**src/rtl/apb4_reg_slave.sv**
```systemverilog
// apb4_reg_slave
// APB4 completer with a bank of byte-writable scratch registers, a saturating
// error counter and a read-only ID register. Each access phase is stretched
// by WAIT_STATES cycles. Illegal-access flags from the bridge, misaligned
// addresses, out-of-range indices and writes to ID become PSLVERROR.
//
// Register map (word index = PADDR[ADDR_W-1:2]):
//   0 .. NUM_REGS-1 : scratch RW, reset 0, byte strobed
//   NUM_REGS        : ERR_CNT (bits 15:0), any legal write clears it
//   NUM_REGS+1      : ID (read-only, ID_VALUE)
//
// Ports:
//   PCLK, PRESET              clock, asynchronous active-high reset
//   PSEL, PENABLE, PWRITE     APB control
//   PADDR[ADDR_W-1:0]         byte offset within peripheral window
//   PWDATA[31:0], PSTRB[3:0]  write data and byte strobes
//   ilac_sec/cid/priv         illegal-access flags, captured in setup
//   PRDATA[31:0]              read data, nonzero only with PREADY
//   PREADY, PSLVERROR         transfer complete / error response
//   irq                       error interrupt
//
// Optional feature: define APB_SLV_IRQ_EN for a registered irq that is high
// while ERR_CNT is nonzero; otherwise irq is tied low.
module apb4_reg_slave #(
   parameter int          NUM_REGS    = 8,
   parameter int          WAIT_STATES = 1,
   parameter int          ADDR_W      = 12,
   parameter logic [31:0] ID_VALUE    = 32'hA5B4_0001
) (
   input  logic              PCLK,
   input  logic              PRESET,
   input  logic              PSEL,
   input  logic              PENABLE,
   input  logic              PWRITE,
   input  logic [ADDR_W-1:0] PADDR,
   input  logic [31:0]       PWDATA,
   input  logic [3:0]        PSTRB,
   input  logic              ilac_sec,
   input  logic              ilac_cid,
   input  logic              ilac_priv,
   output logic [31:0]       PRDATA,
   output logic              PREADY,
   output logic              PSLVERROR,
   output logic              irq
);

   typedef enum logic {IDLE, ACCESS} state_t;

   localparam logic [3:0]        WS      = 4'(WAIT_STATES);
   localparam logic [ADDR_W-3:0] IDX_ERR = (ADDR_W-2)'(NUM_REGS);
   localparam logic [ADDR_W-3:0] IDX_ID  = (ADDR_W-2)'(NUM_REGS + 1);

   state_t            state_q, state_d;
   logic [3:0]        cnt_q, cnt_d;
   logic [ADDR_W-1:0] addr_q, addr_d;
   logic              write_q, write_d;
   logic              ilac_q, ilac_d;
   logic [31:0]       regs_q [NUM_REGS];
   logic [31:0]       regs_d [NUM_REGS];
   logic [15:0]       err_cnt_q, err_cnt_d;

   logic [ADDR_W-3:0] idx;
   logic              err;
   logic              pready;
   logic              complete;
   logic [31:0]       rd_mux;

   // Decode of the captured transfer
   always_comb begin
      idx      = addr_q[ADDR_W-1:2];
      err      = (addr_q[1:0] != 2'b00) || (idx > IDX_ID) ||
                 (write_q && (idx == IDX_ID)) || ilac_q;
      pready   = (state_q == ACCESS) && PENABLE && (cnt_q == 4'd0);
      complete = pready && PSEL;
      rd_mux   = 32'h0;
      if (idx == IDX_ERR) rd_mux = {16'h0, err_cnt_q};
      if (idx == IDX_ID)  rd_mux = ID_VALUE;
      for (int i = 0; i < NUM_REGS; i++) begin
         if (idx == (ADDR_W-2)'(i)) rd_mux = regs_q[i];
      end
   end

   assign PREADY    = pready;
   assign PSLVERROR = pready && err;
   assign PRDATA    = (pready && !write_q && !err) ? rd_mux : 32'h0;

   // Next-state: FSM, wait counter, register writes, error counter
   always_comb begin
      state_d   = state_q;
      cnt_d     = cnt_q;
      addr_d    = addr_q;
      write_d   = write_q;
      ilac_d    = ilac_q;
      regs_d    = regs_q;
      err_cnt_d = err_cnt_q;
      case (state_q)
         IDLE: begin
            if (PSEL && !PENABLE) begin
               state_d = ACCESS;
               cnt_d   = WS;
               addr_d  = PADDR;
               write_d = PWRITE;
               ilac_d  = ilac_sec | ilac_cid | ilac_priv;
            end
         end
         ACCESS: begin
            // Dropping PSEL mid-access abandons the transfer with no side effects
            if (!PSEL || complete) state_d = IDLE;
            else if (cnt_q != 4'd0) cnt_d = cnt_q - 4'd1;
         end
         default: state_d = IDLE;
      endcase
      // An erroring transfer only counts; it never writes, even to ERR_CNT
      if (complete && err) begin
         if (err_cnt_q != 16'hFFFF) err_cnt_d = err_cnt_q + 16'd1;
      end else if (complete && write_q) begin
         if (idx == IDX_ERR) err_cnt_d = 16'h0;
         for (int i = 0; i < NUM_REGS; i++) begin
            if (idx == (ADDR_W-2)'(i)) begin
               for (int k = 0; k < 4; k++) begin
                  if (PSTRB[k]) regs_d[i][8*k +: 8] = PWDATA[8*k +: 8];
               end
            end
         end
      end
   end

   always_ff @(posedge PCLK or posedge PRESET) begin
      if (PRESET) begin
         state_q   <= IDLE;
         cnt_q     <= 4'd0;
         addr_q    <= '0;
         write_q   <= 1'b0;
         ilac_q    <= 1'b0;
         err_cnt_q <= 16'h0;
         for (int i = 0; i < NUM_REGS; i++) regs_q[i] <= 32'h0;
      end else begin
         state_q   <= state_d;
         cnt_q     <= cnt_d;
         addr_q    <= addr_d;
         write_q   <= write_d;
         ilac_q    <= ilac_d;
         err_cnt_q <= err_cnt_d;
         regs_q    <= regs_d;
      end
   end

`ifdef APB_SLV_IRQ_EN
   logic irq_q, irq_d;

   // Follows ERR_CNT one cycle late
   always_comb irq_d = (err_cnt_q != 16'h0);

   always_ff @(posedge PCLK or posedge PRESET) begin
      if (PRESET) irq_q <= 1'b0;
      else        irq_q <= irq_d;
   end

   assign irq = irq_q;
`else
   assign irq = 1'b0;
`endif

endmodule

```
**config.mk**
```make
export PLATFORM = asap7
export DESIGN_NAME = apb4_reg_slave
export DESIGN_NICKNAME = d
export VERILOG_FILES = /design/src/rtl/apb4_reg_slave.sv
export SDC_FILE = /design/constraint.sdc
export NUM_CORES = 1
export LEC_CHECK = 0
export ABC_AREA = 1
export BUFFER_PORTS_ARGS = -buffer_cell BUFx2_ASAP7_75t_R
export CORE_MARGIN = 2
export CORE_UTILIZATION = 35
export CORNER = WC
export CTS_CLUSTER_DIAMETER = 25
export CTS_CLUSTER_SIZE = 10
export DETAILED_ROUTE_END_ITERATION = 8
export PLACE_DENSITY = 0.6
export SLEW_MARGIN = 5
export SYNTH_ARGS = -nofsm -noshare
export SYNTH_HDL_FRONTEND = slang
export SYNTH_SLANG_ARGS = --single-unit
```
**constraint.sdc**
```tcl
# times in ps, capacitances in fF
create_clock -name PCLK -period 2500 [get_ports PCLK]
set_input_delay 125 -clock PCLK [delete_from_list [all_inputs] [get_ports PCLK]]
set_output_delay 125 -clock PCLK [all_outputs]
set_load 1 [all_outputs]
```
==> results of run 1 <==
==> cell usage in the layout (no fill, tap or decap), types with 9 or more instances in the layout <==
cell type / Yosys / final
NAND2x1_ASAP7_75t_R: 43 / 43
INVx1_ASAP7_75t_R: 54 / 48
DFFASRHQNx1_ASAP7_75t_R: 291 / 291
TIEHIx1_ASAP7_75t_R: 1 / 291
OAI21x1_ASAP7_75t_R: 84 / 84
AOI21x1_ASAP7_75t_R: 73 / 73
OR2x2_ASAP7_75t_R: 17 / 17
AND2x2_ASAP7_75t_R: 11 / 11
BUFx2_ASAP7_75t_R: 48 / 104
AO21x2_ASAP7_75t_R: 64 / 64
NOR2x2_ASAP7_75t_R: 33 / 33
AND3x1_ASAP7_75t_R: 11 / 11
OAI22x1_ASAP7_75t_R: 22 / 22
NAND2x2_ASAP7_75t_R: 9 / 9
NOR2x1_ASAP7_75t_R: 293 / 293
BUFx16f_ASAP7_75t_R: 0 / 31
AO21x1_ASAP7_75t_R: 267 / 267
OA21x2_ASAP7_75t_R: 81 / 81
OR3x1_ASAP7_75t_R: 10 / 10
==> sequential cells by signal, indices dropped and copies added (netlist names) <==
name	count
addr_q	12
cnt_q	4
err_cnt_q	16
ilac_q	1
regs_q	256
state_q	1
write_q	1
==> power breakdown <==
part / internal (mW) / switching (mW)
logic: 0.0104 / 0.0168
clock network: 0.0726 / 0.0447
registers: 0.102 / 0.00742
==> metal layers <==
layer	wire length (µm)	part of all wire	global-route usage	vias up
M6	0	0	0	0
M5	155	0.029	0.01766	0
M7	0	0	0	-
M1	-	-	-	5436
M2	2212	0.41	0.1842	8748
M3	2501	0.47	0.1411	820
M4	502	0.093	0.01977	126
==> metrics by stage <==
stage | hold WS [ps] | setup slack, ps | utilization | cell area [µm²] | power, mW
after floorplan | 79.29 | 957.1 | - | 240.1 | 0.1388
after global placement | 82.55 | 1651 | 0.3857 | 246.3 | 0.1404
after detailed placement | 83.79 | 1643 | 0.3857 | 246.3 | 0.1409
after CTS | 23.84 | 1498 | 0.4041 | 258.1 | 0.2581
after global routing | 20.90 | 1466 | 0.4041 | 258.1 | 0.2643
final | 29.54 | 1505 | 0.4041 | 258.1 | 0.2569
==> area by class of cell <==
cell class | count | share of cell area
Clock buffer | 37 | 0.04220
Clock inverter | 3 | 0.003277
Inverter | 58 | 0.01056
Multi-Input combinational cell | 1059 | 0.4103
Sequential cell | 291 | 0.4274
Tap cell | 233 | 0.02633
Tie cell | 292 | 0.04949
Timing Repair Buffer | 106 | 0.03045
==> worst max path at each step <==
stage / slack, ps / from / cells past startpoint / end
after floorplan: 957 / PRESET / 1 / addr_q[0]
after global placement: 1651 / addr_q[7] / 12 / PRDATA[23]
after detailed placement: 1643 / addr_q[8] / 12 / PRDATA[23]
after CTS: 1498 / addr_q[8] / 12 / PRDATA[23]
after global routing: 1466 / addr_q[7] / 12 / PRDATA[23]
final: 1505 / addr_q[8] / 12 / PRDATA[23]
==> logic make-up (layout without fill, tap and decap cells) <==
| kind of cell | Yosys count | count (layout) | synth area share |
|---|---|---|---|
| AOI/OAI and AO/OA | 606 | 606 | 0.2735 |
| and+or+nand+nor | 449 | 449 | 0.1893 |
| DFF | 291 | 291 | 0.4851 |
| buffers and inverters | 141 | 204 | 0.04892 |
| xor gates and xnor gates | 4 | 4 | 0.002821 |
| other | 2 | 292 | 0.0003847 |
==> impl_summary.txt, run 1 <==
----------------------------------------------------
[Timing]
  Number of max-slew violations in the final report ... 0
  Share of the clock period used by the worst path ... 0.3978
  RSZ-0062 raised after global routing ... no
  Final setup violation count ... 0
  Tightest slew margin relative to the limit ... 0.1771
  Worst clock skew ... 13.87 ps
  Hold violation total from the final report ... 0
  Transition time of the tightest slew-check pin ... 263.3 ps
  Shortest clock period the worst path allows after layout ... 994.5 ps
  Fmax ... 1006 MHz
  Final total negative setup slack ... 0 ps

[Setup path]
  Type of element capturing the critical path ... output port
  Kind of cell adding the most delay to the critical path ... simple AND/OR/NAND/NOR gates
  Setup slack of the worst register-to-register path ... 1643 ps
  Number of buffers and inverters on the critical path ... 3
  Type of element launching the critical path ... flop
  Reg-to-Reg End ... regs_q[209]
  Kind of critical path ... flop to output port
  Slowest cell on crit path ... AND2x2_ASAP7_75t_R
  FF-to-FF Start ... addr_q[8]
  Cells along the critical path ... AND4x2, NAND2x1, NOR2x1, AND2x2, INVx2, BUFx2, OA21x2, OA21x2, OAI21x1, NAND2x1, AOI21x1, BUFx2
  Largest driver fanout on the critical path ... 24
  Crit-path max cell delay ... 116 ps
  Required time at the endpoint of the critical path ... 2375 ps
  Number of cells on the worst reg-to-reg path ... 10
  Arrival time at the worst endpoint ... 870 ps

[Finish]
  Area taken by multi-input logic gates ... 105.9 µm²
  Area of all sequential standard cells ... 110.3 µm²
  Antenna fix cells ... 0
  Proportion of layout cells with a drive suffix above 1 ... 0.2091
  Finished Layout Cells ... 2079
  Area growth, synth to finish ... 13.49%
  Final #Nets ... 1899
  Fill cell instance count of the final layout ... 3096

[CTS]
  CTS Buf Count ... 35
  Library cell used as clock root buffer ... BUFx8_ASAP7_75t_R
  Clock tree sinks ... 291
  # H-tree levels ... 2
  Buffer depth of the longest clock path ... 3
  Postcts setup bufs ... 0
  Post-cts sizing count ... 0
  Skew-Pair Late Insertion Delay ... 131 ps
  Clock-pin transition on the worst setup and hold timing paths ... 16 ps
  Number of buffers added to fix hold violations after cts ... 0
  Clock tree from TritonCTS ... done

[Logic synthesis]
  Most frequently used flop master after synthesis ... DFFASRHQNx1_ASAP7_75t_R
  Flip-flop and latch count after synthesis ... 291
  Post-synthesis cell count ... 1493
  Most frequent cells after synthesis ... NOR2x1_ASAP7_75t_R (293), DFFASRHQNx1_ASAP7_75t_R (291), AO21x1_ASAP7_75t_R (267)
  Share of async-settable or async-resettable flops after synthesis ... 1.000
  Leading cell types by total area after synthesis ... DFFASRHQNx1_ASAP7_75t_R (49%), NOR2x1_ASAP7_75t_R (11%), AO21x1_ASAP7_75t_R (10%)
  Most frequent cell after synthesis ... NOR2x1_ASAP7_75t_R
  Share of synthesized area occupied by flip-flops and latches ... 0.4851
  Number of synthesis warnings ... 1
  Synth top area share ... 0.4851
  Post-synth cell types ... 38
  Cell type with the highest aggregate area in the netlist ... DFFASRHQNx1_ASAP7_75t_R
  Syn avg cell area ... 0.1523 µm²
  Post-synthesis instance area ... 227.4 µm²

[Drt]
  First DRT Iteration DRCs ... 320
  Count of TritonRoute iterations in the first routing pass ... 4
  Final routed DRC violation total ... 0
  Final antenna-violating net count ... 0
  Routed wire per std cell ... 2.584 µm
  Vias per inst ... 7.278
  Via count ... 15130
  Routed Wire Length ... 5372 µm

[Die]
  Die X ... 29.49 µm
  Core outline area ... 638.6 µm²
  Number of core rows ... 93
  Area of the die ... 869.6 µm²
  Io pins ... 91
  Vertical extent of the die ... 29.49 µm
  Starting density of the core ... 0.3561

[GRT]
  Vias in the first global route ... 13610
  First-pass GRT wire length ... 8131 µm
  Total Routing Usage GR ... 0.07392
  Largest net degree at the start of global routing ... 78
  Final global-route overflow total ... 0

[Power and ir drop]
  Peak supply drop ... 0.4792 mV
  Power density over the cells ... 995.6 nW/µm²
  Leakage power summed over all cells ... 2949 nW

[Placed design]
  Final HPWL DP ... 3623 µm
  IO buf count ... 89
  Final Wtd Congestion ... 0.5559
  Placed Instances ... 2039

[Outcome]
  Run status ... complete, no violations

[Min path]
  Endpoint of the worst hold-timing path ... addr_q[8]
  Min-delay src ... PADDR[8]
  Path class of the lowest-slack min-delay path ... primary input to flop
  Cell count of the worst hold path ... 2

[Run]
  Max cap viols ... 0

----------------------------------------------------
Power figures use the tool's default switching activity.
==> run 2, diff against run 1 <==
--- a/config.mk
+++ b/config.mk
@@ -5,7 +5,7 @@
 export SDC_FILE = /design/constraint.sdc
 export NUM_CORES = 1
 export LEC_CHECK = 0
-export ABC_AREA = 1
+export ABC_AREA = 0
 export BUFFER_PORTS_ARGS = -buffer_cell BUFx2_ASAP7_75t_R
 export CORE_MARGIN = 2
 export CORE_UTILIZATION = 35
==> constraint.sdc (replaced) <==
# times in ps, capacitances in fF
create_clock -name PCLK -period 980 [get_ports PCLK]
set_input_delay 49 -clock PCLK [delete_from_list [all_inputs] [get_ports PCLK]]
set_output_delay 49 -clock PCLK [all_outputs]
set_load 1 [all_outputs]
==> impl_summary.txt, run 2 <==
----------------------------------------------------
[Outcome]
  Run status ... complete, no violations (unchanged)

[CTS]
  Skew-Pair Late Insertion Delay ... 131 ps (about the same)
  Clock tree from TritonCTS ... done (unchanged)
  Library cell used as clock root buffer ... BUFx8_ASAP7_75t_R (unchanged)
  Clock tree sinks ... 291 (unchanged)
  Buffer depth of the longest clock path ... 3 (unchanged)
  CTS Buf Count ... 35 (unchanged)
  Clock-pin transition on the worst setup and hold timing paths ... 16 ps (about the same)
  # H-tree levels ... 2 (unchanged)
  Post-cts sizing count ... 0 (unchanged)

[Logic synthesis]
  Leading cell types by total area after synthesis ... DFFASRHQNx1_ASAP7_75t_R (46%), OA21x2_ASAP7_75t_R (14%), AO21x1_ASAP7_75t_R (8.8%) (was DFFASRHQNx1_ASAP7_75t_R (49%), NOR2x1_ASAP7_75t_R (11%), AO21x1_ASAP7_75t_R (10%))
  Share of async-settable or async-resettable flops after synthesis ... 1.000 (unchanged)
  Compound-gate portion of the synthesized area ... 0.3392 (was 0.2735)
  Post-synthesis instance area ... 239.2 µm² (was 227.4 µm²)
  Most frequent cell after synthesis ... OA21x2_ASAP7_75t_R (was NOR2x1_ASAP7_75t_R)
  Post-synth cell types ... 44 (was 38)
  Simple-Gate Fraction of Synth Area ... 0.1167 (was 0.1893)
  Number of synthesis warnings ... 1 (unchanged)
  Share of synthesized area occupied by flip-flops and latches ... 0.4611 (was 0.4851)
  Most frequent cells after synthesis ... OA21x2_ASAP7_75t_R (329), DFFASRHQNx1_ASAP7_75t_R (291), AO21x1_ASAP7_75t_R (240) (was NOR2x1_ASAP7_75t_R (293), DFFASRHQNx1_ASAP7_75t_R (291), AO21x1_ASAP7_75t_R (267))
  Xor/xnor cell area share of the yosys netlist ... 0 (was 0.002821)
  Post-synthesis adder-cell area fraction ... 0 (unchanged)
  Post-synthesis cell count ... 1677 (was 1493)
  Largest family of logic cells by synthesized area ... compound AO/OA/AOI/OAI gates (unchanged)
  Synth top area share ... 0.4611 (was 0.4851)
  Most frequently used flop master after synthesis ... DFFASRHQNx1_ASAP7_75t_R (unchanged)
  Cell type with the highest aggregate area in the netlist ... DFFASRHQNx1_ASAP7_75t_R (unchanged)
  Flip-flop and latch count after synthesis ... 291 (unchanged)
  Syn avg cell area ... 0.1427 µm² (was 0.1523 µm²)

[Finish]
  Area of all sequential standard cells ... 110.3 µm² (unchanged)
  Commonest cells after routing, fill and taps aside ... OA21x2_ASAP7_75t_R (329), DFFASRHQNx1_ASAP7_75t_R (291), TIEHIx1_ASAP7_75t_R (291) (was NOR2x1_ASAP7_75t_R (293), DFFASRHQNx1_ASAP7_75t_R (291), TIEHIx1_ASAP7_75t_R (291))
  Area growth, synth to finish ... 15.95% (was 13.49%)
  Most common cell after layout, fill and taps aside ... OA21x2_ASAP7_75t_R (was NOR2x1_ASAP7_75t_R)
  Max reg flops ... 256 (unchanged)
  Proportion of layout cells with a drive suffix above 1 ... 0.3467 (was 0.2091)
  Finished Layout Cells ... 2355 (was 2079)
  Antenna fix cells ... 0 (unchanged)
  Regs by FF count ... regs_q: 256 flops, err_cnt_q: 16 flops, addr_q: 12 flops (unchanged)
  Fill cell instance count of the final layout ... 3314 (was 3096)
  Final #Nets ... 2167 (was 1899)
  Area taken by multi-input logic gates ... 109.1 µm² (was 105.9 µm²)
  Register with the most flip-flops ... regs_q (unchanged)

[Drt]
  Final antenna-violating net count ... 0 (unchanged)
  Routed Wire Length ... 6691 µm (was 5372 µm)
  Length of routed M4 wiring ... 713 µm (was 502 µm)
  Via count ... 18620 (was 15130)
  Count of TritonRoute iterations in the first routing pass ... 4 (unchanged)
  Routed wire per std cell ... 2.841 µm (was 2.584 µm)
  First DRT Iteration DRCs ... 567 (was 320)
  Routed wire length on M3 ... 3315 µm (was 2501 µm)
  Final routed DRC violation total ... 0 (unchanged)
  Vias per inst ... 7.907 (was 7.278)
  M2 WL ... 2471 µm (was 2212 µm)

[Die]
  Area of the die ... 908.7 µm² (was 869.6 µm²)
  Io pins ... 91 (unchanged)
  Core outline area ... 676.0 µm² (was 638.6 µm²)
  Starting density of the core ... 0.3539 (was 0.3561)
  Number of core rows ... 96 (was 93)
  Vertical extent of the die ... 30.14 µm (was 29.49 µm)
  Die X ... 30.14 µm (was 29.49 µm)

[Timing]
  Number of max-slew violations in the final report ... 0 (unchanged)
  Hold violation total from the final report ... 0 (unchanged)
  Shortest clock period the worst path allows after layout ... 906.8 ps
  Final setup violation count ... 0 (unchanged)
  Transition time of the tightest slew-check pin ... 263.6 ps (was 263.3 ps)
  Tightest slew margin relative to the limit ... 0.1763 (was 0.1771)
  Worst clock skew ... 13.23 ps (was 13.87 ps)
  Final total negative setup slack ... 0 ps (unchanged)
  RSZ-0062 raised after global routing ... no (unchanged)
  Share of the clock period used by the worst path ... 0.9253
  Fmax ... 1103 MHz

[Run]
  Max cap viols ... 0 (unchanged)

[Setup path]
  Required time at the endpoint of the critical path ... 931 ps (was 2375 ps)
  Arrival time at the worst endpoint ... 858 ps (was 870 ps)
  Kind of critical path ... flop to output port (unchanged)
  Type of element capturing the critical path ... output port (unchanged)
  Type of element launching the critical path ... flop (unchanged)
  Largest driver fanout on the critical path ... 25 (was 24)

[GRT]
  Total Routing Usage GR ... 0.08603 (was 0.07392)
  Final global-route overflow total ... 0 (unchanged)
  Vias in the first global route ... 15950 (was 13610)
  Largest net degree at the start of global routing ... 79 (was 78)
  First-pass GRT wire length ... 9789 µm (was 8131 µm)

[Min path]
  Path class of the lowest-slack min-delay path ... primary input to async pin (was primary input to flop)

[Power and ir drop]
  Peak supply drop ... 1.215 mV (was 0.4792 mV)
  Power density over the cells ... 2275 nW/µm² (was 995.6 nW/µm²)
  Leakage power summed over all cells ... 3033 nW (was 2949 nW)

[Placed design]
  Placed Instances ... 2205 (was 2039)
  Final Wtd Congestion ... 0.5805 (was 0.5559)
  Final HPWL DP ... 4465 µm (was 3623 µm)
  IO buf count ... 89 (unchanged)

----------------------------------------------------
run 2: cell types whose count changed in the layout (fill, tap and decap cells not counted), sizes merged, moves of 61 or more:
cell   delta
AOI21    -61
NOR2    -316
BUF     +126
NAND2    +83
INV     +162
OAI21    -69
OA21    +248
AO21     -91
run 2: layout make-up:
type                       instances  area share
clock buffer                      36     0.03811
clock inverter                     4    0.002733
inverter                         218     0.03474
multi-input combinational       1040      0.3932
sequential                       291      0.3977
tap                              241     0.02534
tie                              292     0.04604
timing repair buffer             233     0.06213
run 2: cells by family after synthesis:
logic type | count (synthesis)
AOI/OAI and AO/OA | 744
buffers and inverters | 344
DFF | 291
other | 2
and+or+nand+nor | 296
run 2: final timing paths:
kind                            slack, ps  cells past startpoint            end           from
worst max-delay path                   73                      7     PRDATA[30]      addr_q[2]
worst min-delay path                    4                      4     regs_q[42]         PRESET
worst max register to register        185                      6     regs_q[91]     addr_q[10]
worst min register to register         94                      1  err_cnt_q[10]  err_cnt_q[10]
max in group asynchronous             700                      5     regs_q[21]         PRESET
min in group PCLK                       8                      3     regs_q[15]     PWDATA[15]
run 2: through the flow:
step                      power (mW)  setup WS [ps]  area (µm²)    util  hold WS, ps
after floorplan               0.3137          235.6       251.9       -        46.54
after global placement        0.3287          223.9       258.0  0.3817        79.50
after detailed placement      0.3293          221.3       258.0  0.3817        80.36
after CTS                     0.6314          78.93       276.9  0.4096      0.03690
after global routing          0.6502          50.66       277.4  0.4103       0.2698
final                         0.6311          73.20       277.4  0.4103        3.849
run 2: critical path: stages, from the launching register on:
cell and delay [ps]:
DFFASRHQNx1_ASAP7_75t_R 172, BUFx2_ASAP7_75t_R 130, AND3x1_ASAP7_75t_R 92, AND2x2_ASAP7_75t_R 114, AO221x1_ASAP7_75t_R 72, AO221x1_ASAP7_75t_R 47, AOI221x1_ASAP7_75t_R 37, BUFx2_ASAP7_75t_R 55
run 2: routing by layer:
layer / track usage / vias up / share of wire
M7: 0 / - / 0
M6: 0 / 0 / 0
M5: 0.01738 / 0 / 0.028
M4: 0.02109 / 168 / 0.11
M3: 0.1767 / 1382 / 0.50
M2: 0.2038 / 10640 / 0.37
M1: - / 6427 / -
run 2: timing repair:
item                                    CTS  global route
endpoints found under the setup margin    0             0
hold buffers                            103             7
endpoints found under the hold margin   349            31
setup buffers                             0             0
run 2: power by group:
group          total, mW  internal [mW]  switching, mW  leakage (nW)
Clock              0.296          0.180          0.116           240
Sequential         0.236          0.213         0.0217           642
Combinational     0.0992         0.0421         0.0549          2150
==> run 3, diff against run 2 <==
--- a/config.mk
+++ b/config.mk
@@ -5,7 +5,7 @@
 export SDC_FILE = /design/constraint.sdc
 export NUM_CORES = 1
 export LEC_CHECK = 0
-export ABC_AREA = 0
+export ABC_AREA = 1
 export BUFFER_PORTS_ARGS = -buffer_cell BUFx2_ASAP7_75t_R
 export CORE_MARGIN = 2
 export CORE_UTILIZATION = 35
==> impl_summary.txt, run 3 (same netlist as run 1, synthesis figures left out) <==
----------------------------------------------------
[Timing]
  Final WS setup ... 98.31 ps (was 73.20 ps)
  Worst clock skew ... 11.30 ps (was 13.23 ps)
  Share of the clock period used by the worst path ... 0.8997 (was 0.9253)
  RSZ-0062 raised after global routing ... no (unchanged)
  Fmax ... 1134 MHz (was 1103 MHz)
  Hold violation total from the final report ... 0 (unchanged)
  Tightest slew margin relative to the limit ... 0.1811 (was 0.1763)
  Final total negative setup slack ... 0 ps (unchanged)
  Transition time of the tightest slew-check pin ... 262.0 ps (was 263.6 ps)
  Shortest clock period the worst path allows after layout ... 881.7 ps (was 906.8 ps)
  Final setup violation count ... 0 (unchanged)
  Number of max-slew violations in the final report ... 0 (unchanged)

[Setup path]
  Arrival time at the worst endpoint ... 833 ps (was 858 ps)
  Kind of critical path ... flop to output port (unchanged)
  Type of element capturing the critical path ... output port (unchanged)
  Type of element launching the critical path ... flop (unchanged)
  Largest driver fanout on the critical path ... 14 (was 25)
  Required time at the endpoint of the critical path ... 931 ps (about the same)

[Run]
  Max cap viols ... 0 (unchanged)

[Power and ir drop]
  Peak supply drop ... 1.284 mV (was 1.215 mV)
  Power density over the cells ... 2467 nW/µm² (was 2275 nW/µm²)
  Total power of the final layout ... 0.6564 mW (was 0.6311 mW)
  Leakage power summed over all cells ... 3062 nW (was 3033 nW)

[Die]
  Starting density of the core ... 0.3561 (was 0.3539)
  Area of the die ... 869.6 µm² (was 908.7 µm²)
  Io pins ... 91 (unchanged)
  Die X ... 29.49 µm (was 30.14 µm)
  Vertical extent of the die ... 29.49 µm (was 30.14 µm)
  Core outline area ... 638.6 µm² (was 676.0 µm²)
  Number of core rows ... 93 (was 96)

[GRT]
  First-pass GRT wire length ... 8395 µm (was 9789 µm)
  GRT busiest layer ... M2 (unchanged)
  Largest net degree at the start of global routing ... 70 (was 79)
  M3 GRT Util ... 0.1485 (was 0.1767)
  Total Routing Usage GR ... 0.07638 (was 0.08603)
  Vias in the first global route ... 13970 (was 15950)
  M4 track demand over resource in global routing ... 0.01743 (was 0.02109)
  Final global-route overflow total ... 0 (unchanged)
  M2 usage in global routing ... 0.1926 (was 0.2038)

[Drt]
  Via count ... 15740 (was 18620)
  Routed wire per std cell ... 2.531 µm (was 2.841 µm)
  Final antenna-violating net count ... 0 (unchanged)
  Routed Wire Length ... 5541 µm (was 6691 µm)
  Vias per inst ... 7.191 (was 7.907)
  Count of TritonRoute iterations in the first routing pass ... 4 (unchanged)
  First DRT Iteration DRCs ... 293 (was 567)
  Final routed DRC violation total ... 0 (unchanged)

[Finish]
  Final #Nets ... 2010 (was 2167)
  Register with the most flip-flops ... regs_q (unchanged)
  Regs by FF count ... regs_q: 256 flops, err_cnt_q: 16 flops, addr_q: 12 flops (unchanged)
  Proportion of layout cells with a drive suffix above 1 ... 0.2536 (was 0.3467)
  Commonest cells after routing, fill and taps aside ... NOR2x1_ASAP7_75t_R (293), DFFASRHQNx1_ASAP7_75t_R (291), TIEHIx1_ASAP7_75t_R (291) (was OA21x2_ASAP7_75t_R (329), DFFASRHQNx1_ASAP7_75t_R (291), TIEHIx1_ASAP7_75t_R (291))
  Most common cell after layout, fill and taps aside ... NOR2x1_ASAP7_75t_R (was OA21x2_ASAP7_75t_R)
  Area growth, synth to finish ... 17.01% (was 15.95%)
  Antenna fix cells ... 0 (unchanged)
  Max reg flops ... 256 (unchanged)

[Placed design]
  IO buf count ... 89 (unchanged)
  Final Wtd Congestion ... 0.5580 (was 0.5805)
  Final HPWL DP ... 3663 µm (was 4465 µm)
  Worst-case setup slack after placement ... 173.8 ps (was 221.3 ps)

[CTS]
  CTS Buf Count ... 35 (unchanged)
  # H-tree levels ... 2 (unchanged)
  Clock tree from TritonCTS ... done (unchanged)
  Post-cts sizing count ... 0 (unchanged)
  Clock tree sinks ... 291 (unchanged)
  Number of buffers added to fix hold violations after cts ... 106 (was 103)
  Library cell used as clock root buffer ... BUFx8_ASAP7_75t_R (unchanged)
  Clock-pin transition on the worst setup and hold timing paths ... 16 ps (about the same)
  Buffer depth of the longest clock path ... 3 (unchanged)
  Postcts setup bufs ... 0 (unchanged)
  Skew-Pair Late Insertion Delay ... 126 ps (was 131 ps)

[Min path]
  Path class of the lowest-slack min-delay path ... primary input to flop (was primary input to async pin)

[Outcome]
  Run status ... complete, no violations (unchanged)

----------------------------------------------------
[run 3: changes by cell type in the layout (fill, tap and decap cells not counted), sizes merged, moves of 61 or more]
cell / change
NOR2: +316
OA21: -248
INV: -163
AO21: +91
NAND2: -83
OAI21: +69
AOI21: +61
[run 3: power by group]
group	switching [mW]	total, mW	internal, mW
registers	0.0186	0.280	0.260
logic	0.0444	0.0772	0.0309
clock network	0.111	0.299	0.188
total	0.174	0.656	0.479
[run 3: per-stage QoR]
| stage | std cells | util | hold slack (ps) | instance area, µm² |
|---|---|---|---|---|
| floorplan | 1783 | - | 59.60 | 240.1 |
| global placement | 2043 | 0.3864 | 82.15 | 246.8 |
| detailed placement | 2043 | 0.3864 | 82.64 | 246.8 |
| CTS | 2188 | 0.4165 | 0.5165 | 266.0 |
| global route | 2189 | 0.4166 | 2.120 | 266.1 |
| finish | 2189 | 0.4166 | 5.595 | 266.1 |
[run 3: critical path: stages, from the launching register on]
cell	delay, ps
DFFASRHQNx1_ASAP7_75t_R	96
AND4x2_ASAP7_75t_R	53
NAND2x1_ASAP7_75t_R	41
NOR2x1_ASAP7_75t_R	61
NAND2x1_ASAP7_75t_R	139
INVx1_ASAP7_75t_R	126
AO21x1_ASAP7_75t_R	62
OAI22x1_ASAP7_75t_R	30
AO31x2_ASAP7_75t_R	45
AOI21x1_ASAP7_75t_R	14
BUFx2_ASAP7_75t_R	31
[run 3: final cells by class]
class	count	area, µm²
fill	3173	372.6
sequential	291	110.3
multi-input combinational	1059	105.9
timing repair buffer	217	16.04
tie	292	12.77
clock buffer	38	11.21
tap	233	6.794
inverter	58	2.756
clock inverter	1	0.3208
[run 3: worst paths after layout]
path | from | to | slack (ps) | cells past startpoint
worst min-delay path | PWDATA[9] | regs_q[169] | 6 | 3
worst max-delay path | addr_q[9] | PRDATA[12] | 98 | 10
worst min register to register | err_cnt_q[10] | err_cnt_q[10] | 87 | 1
worst max register to register | addr_q[8] | regs_q[162] | 146 | 9
max in group asynchronous | PRESET | regs_q[48] | 738 | 5
min in group asynchronous | PRESET | regs_q[3] | 24 | 4
[run 3: per-layer routing]
metal | wire [µm] | part of all wire
M2 | 2258 | 0.41
M3 | 2604 | 0.47
M4 | 536 | 0.097
M5 | 140 | 0.025
M6 | 0 | 0
M7 | 0 | 0
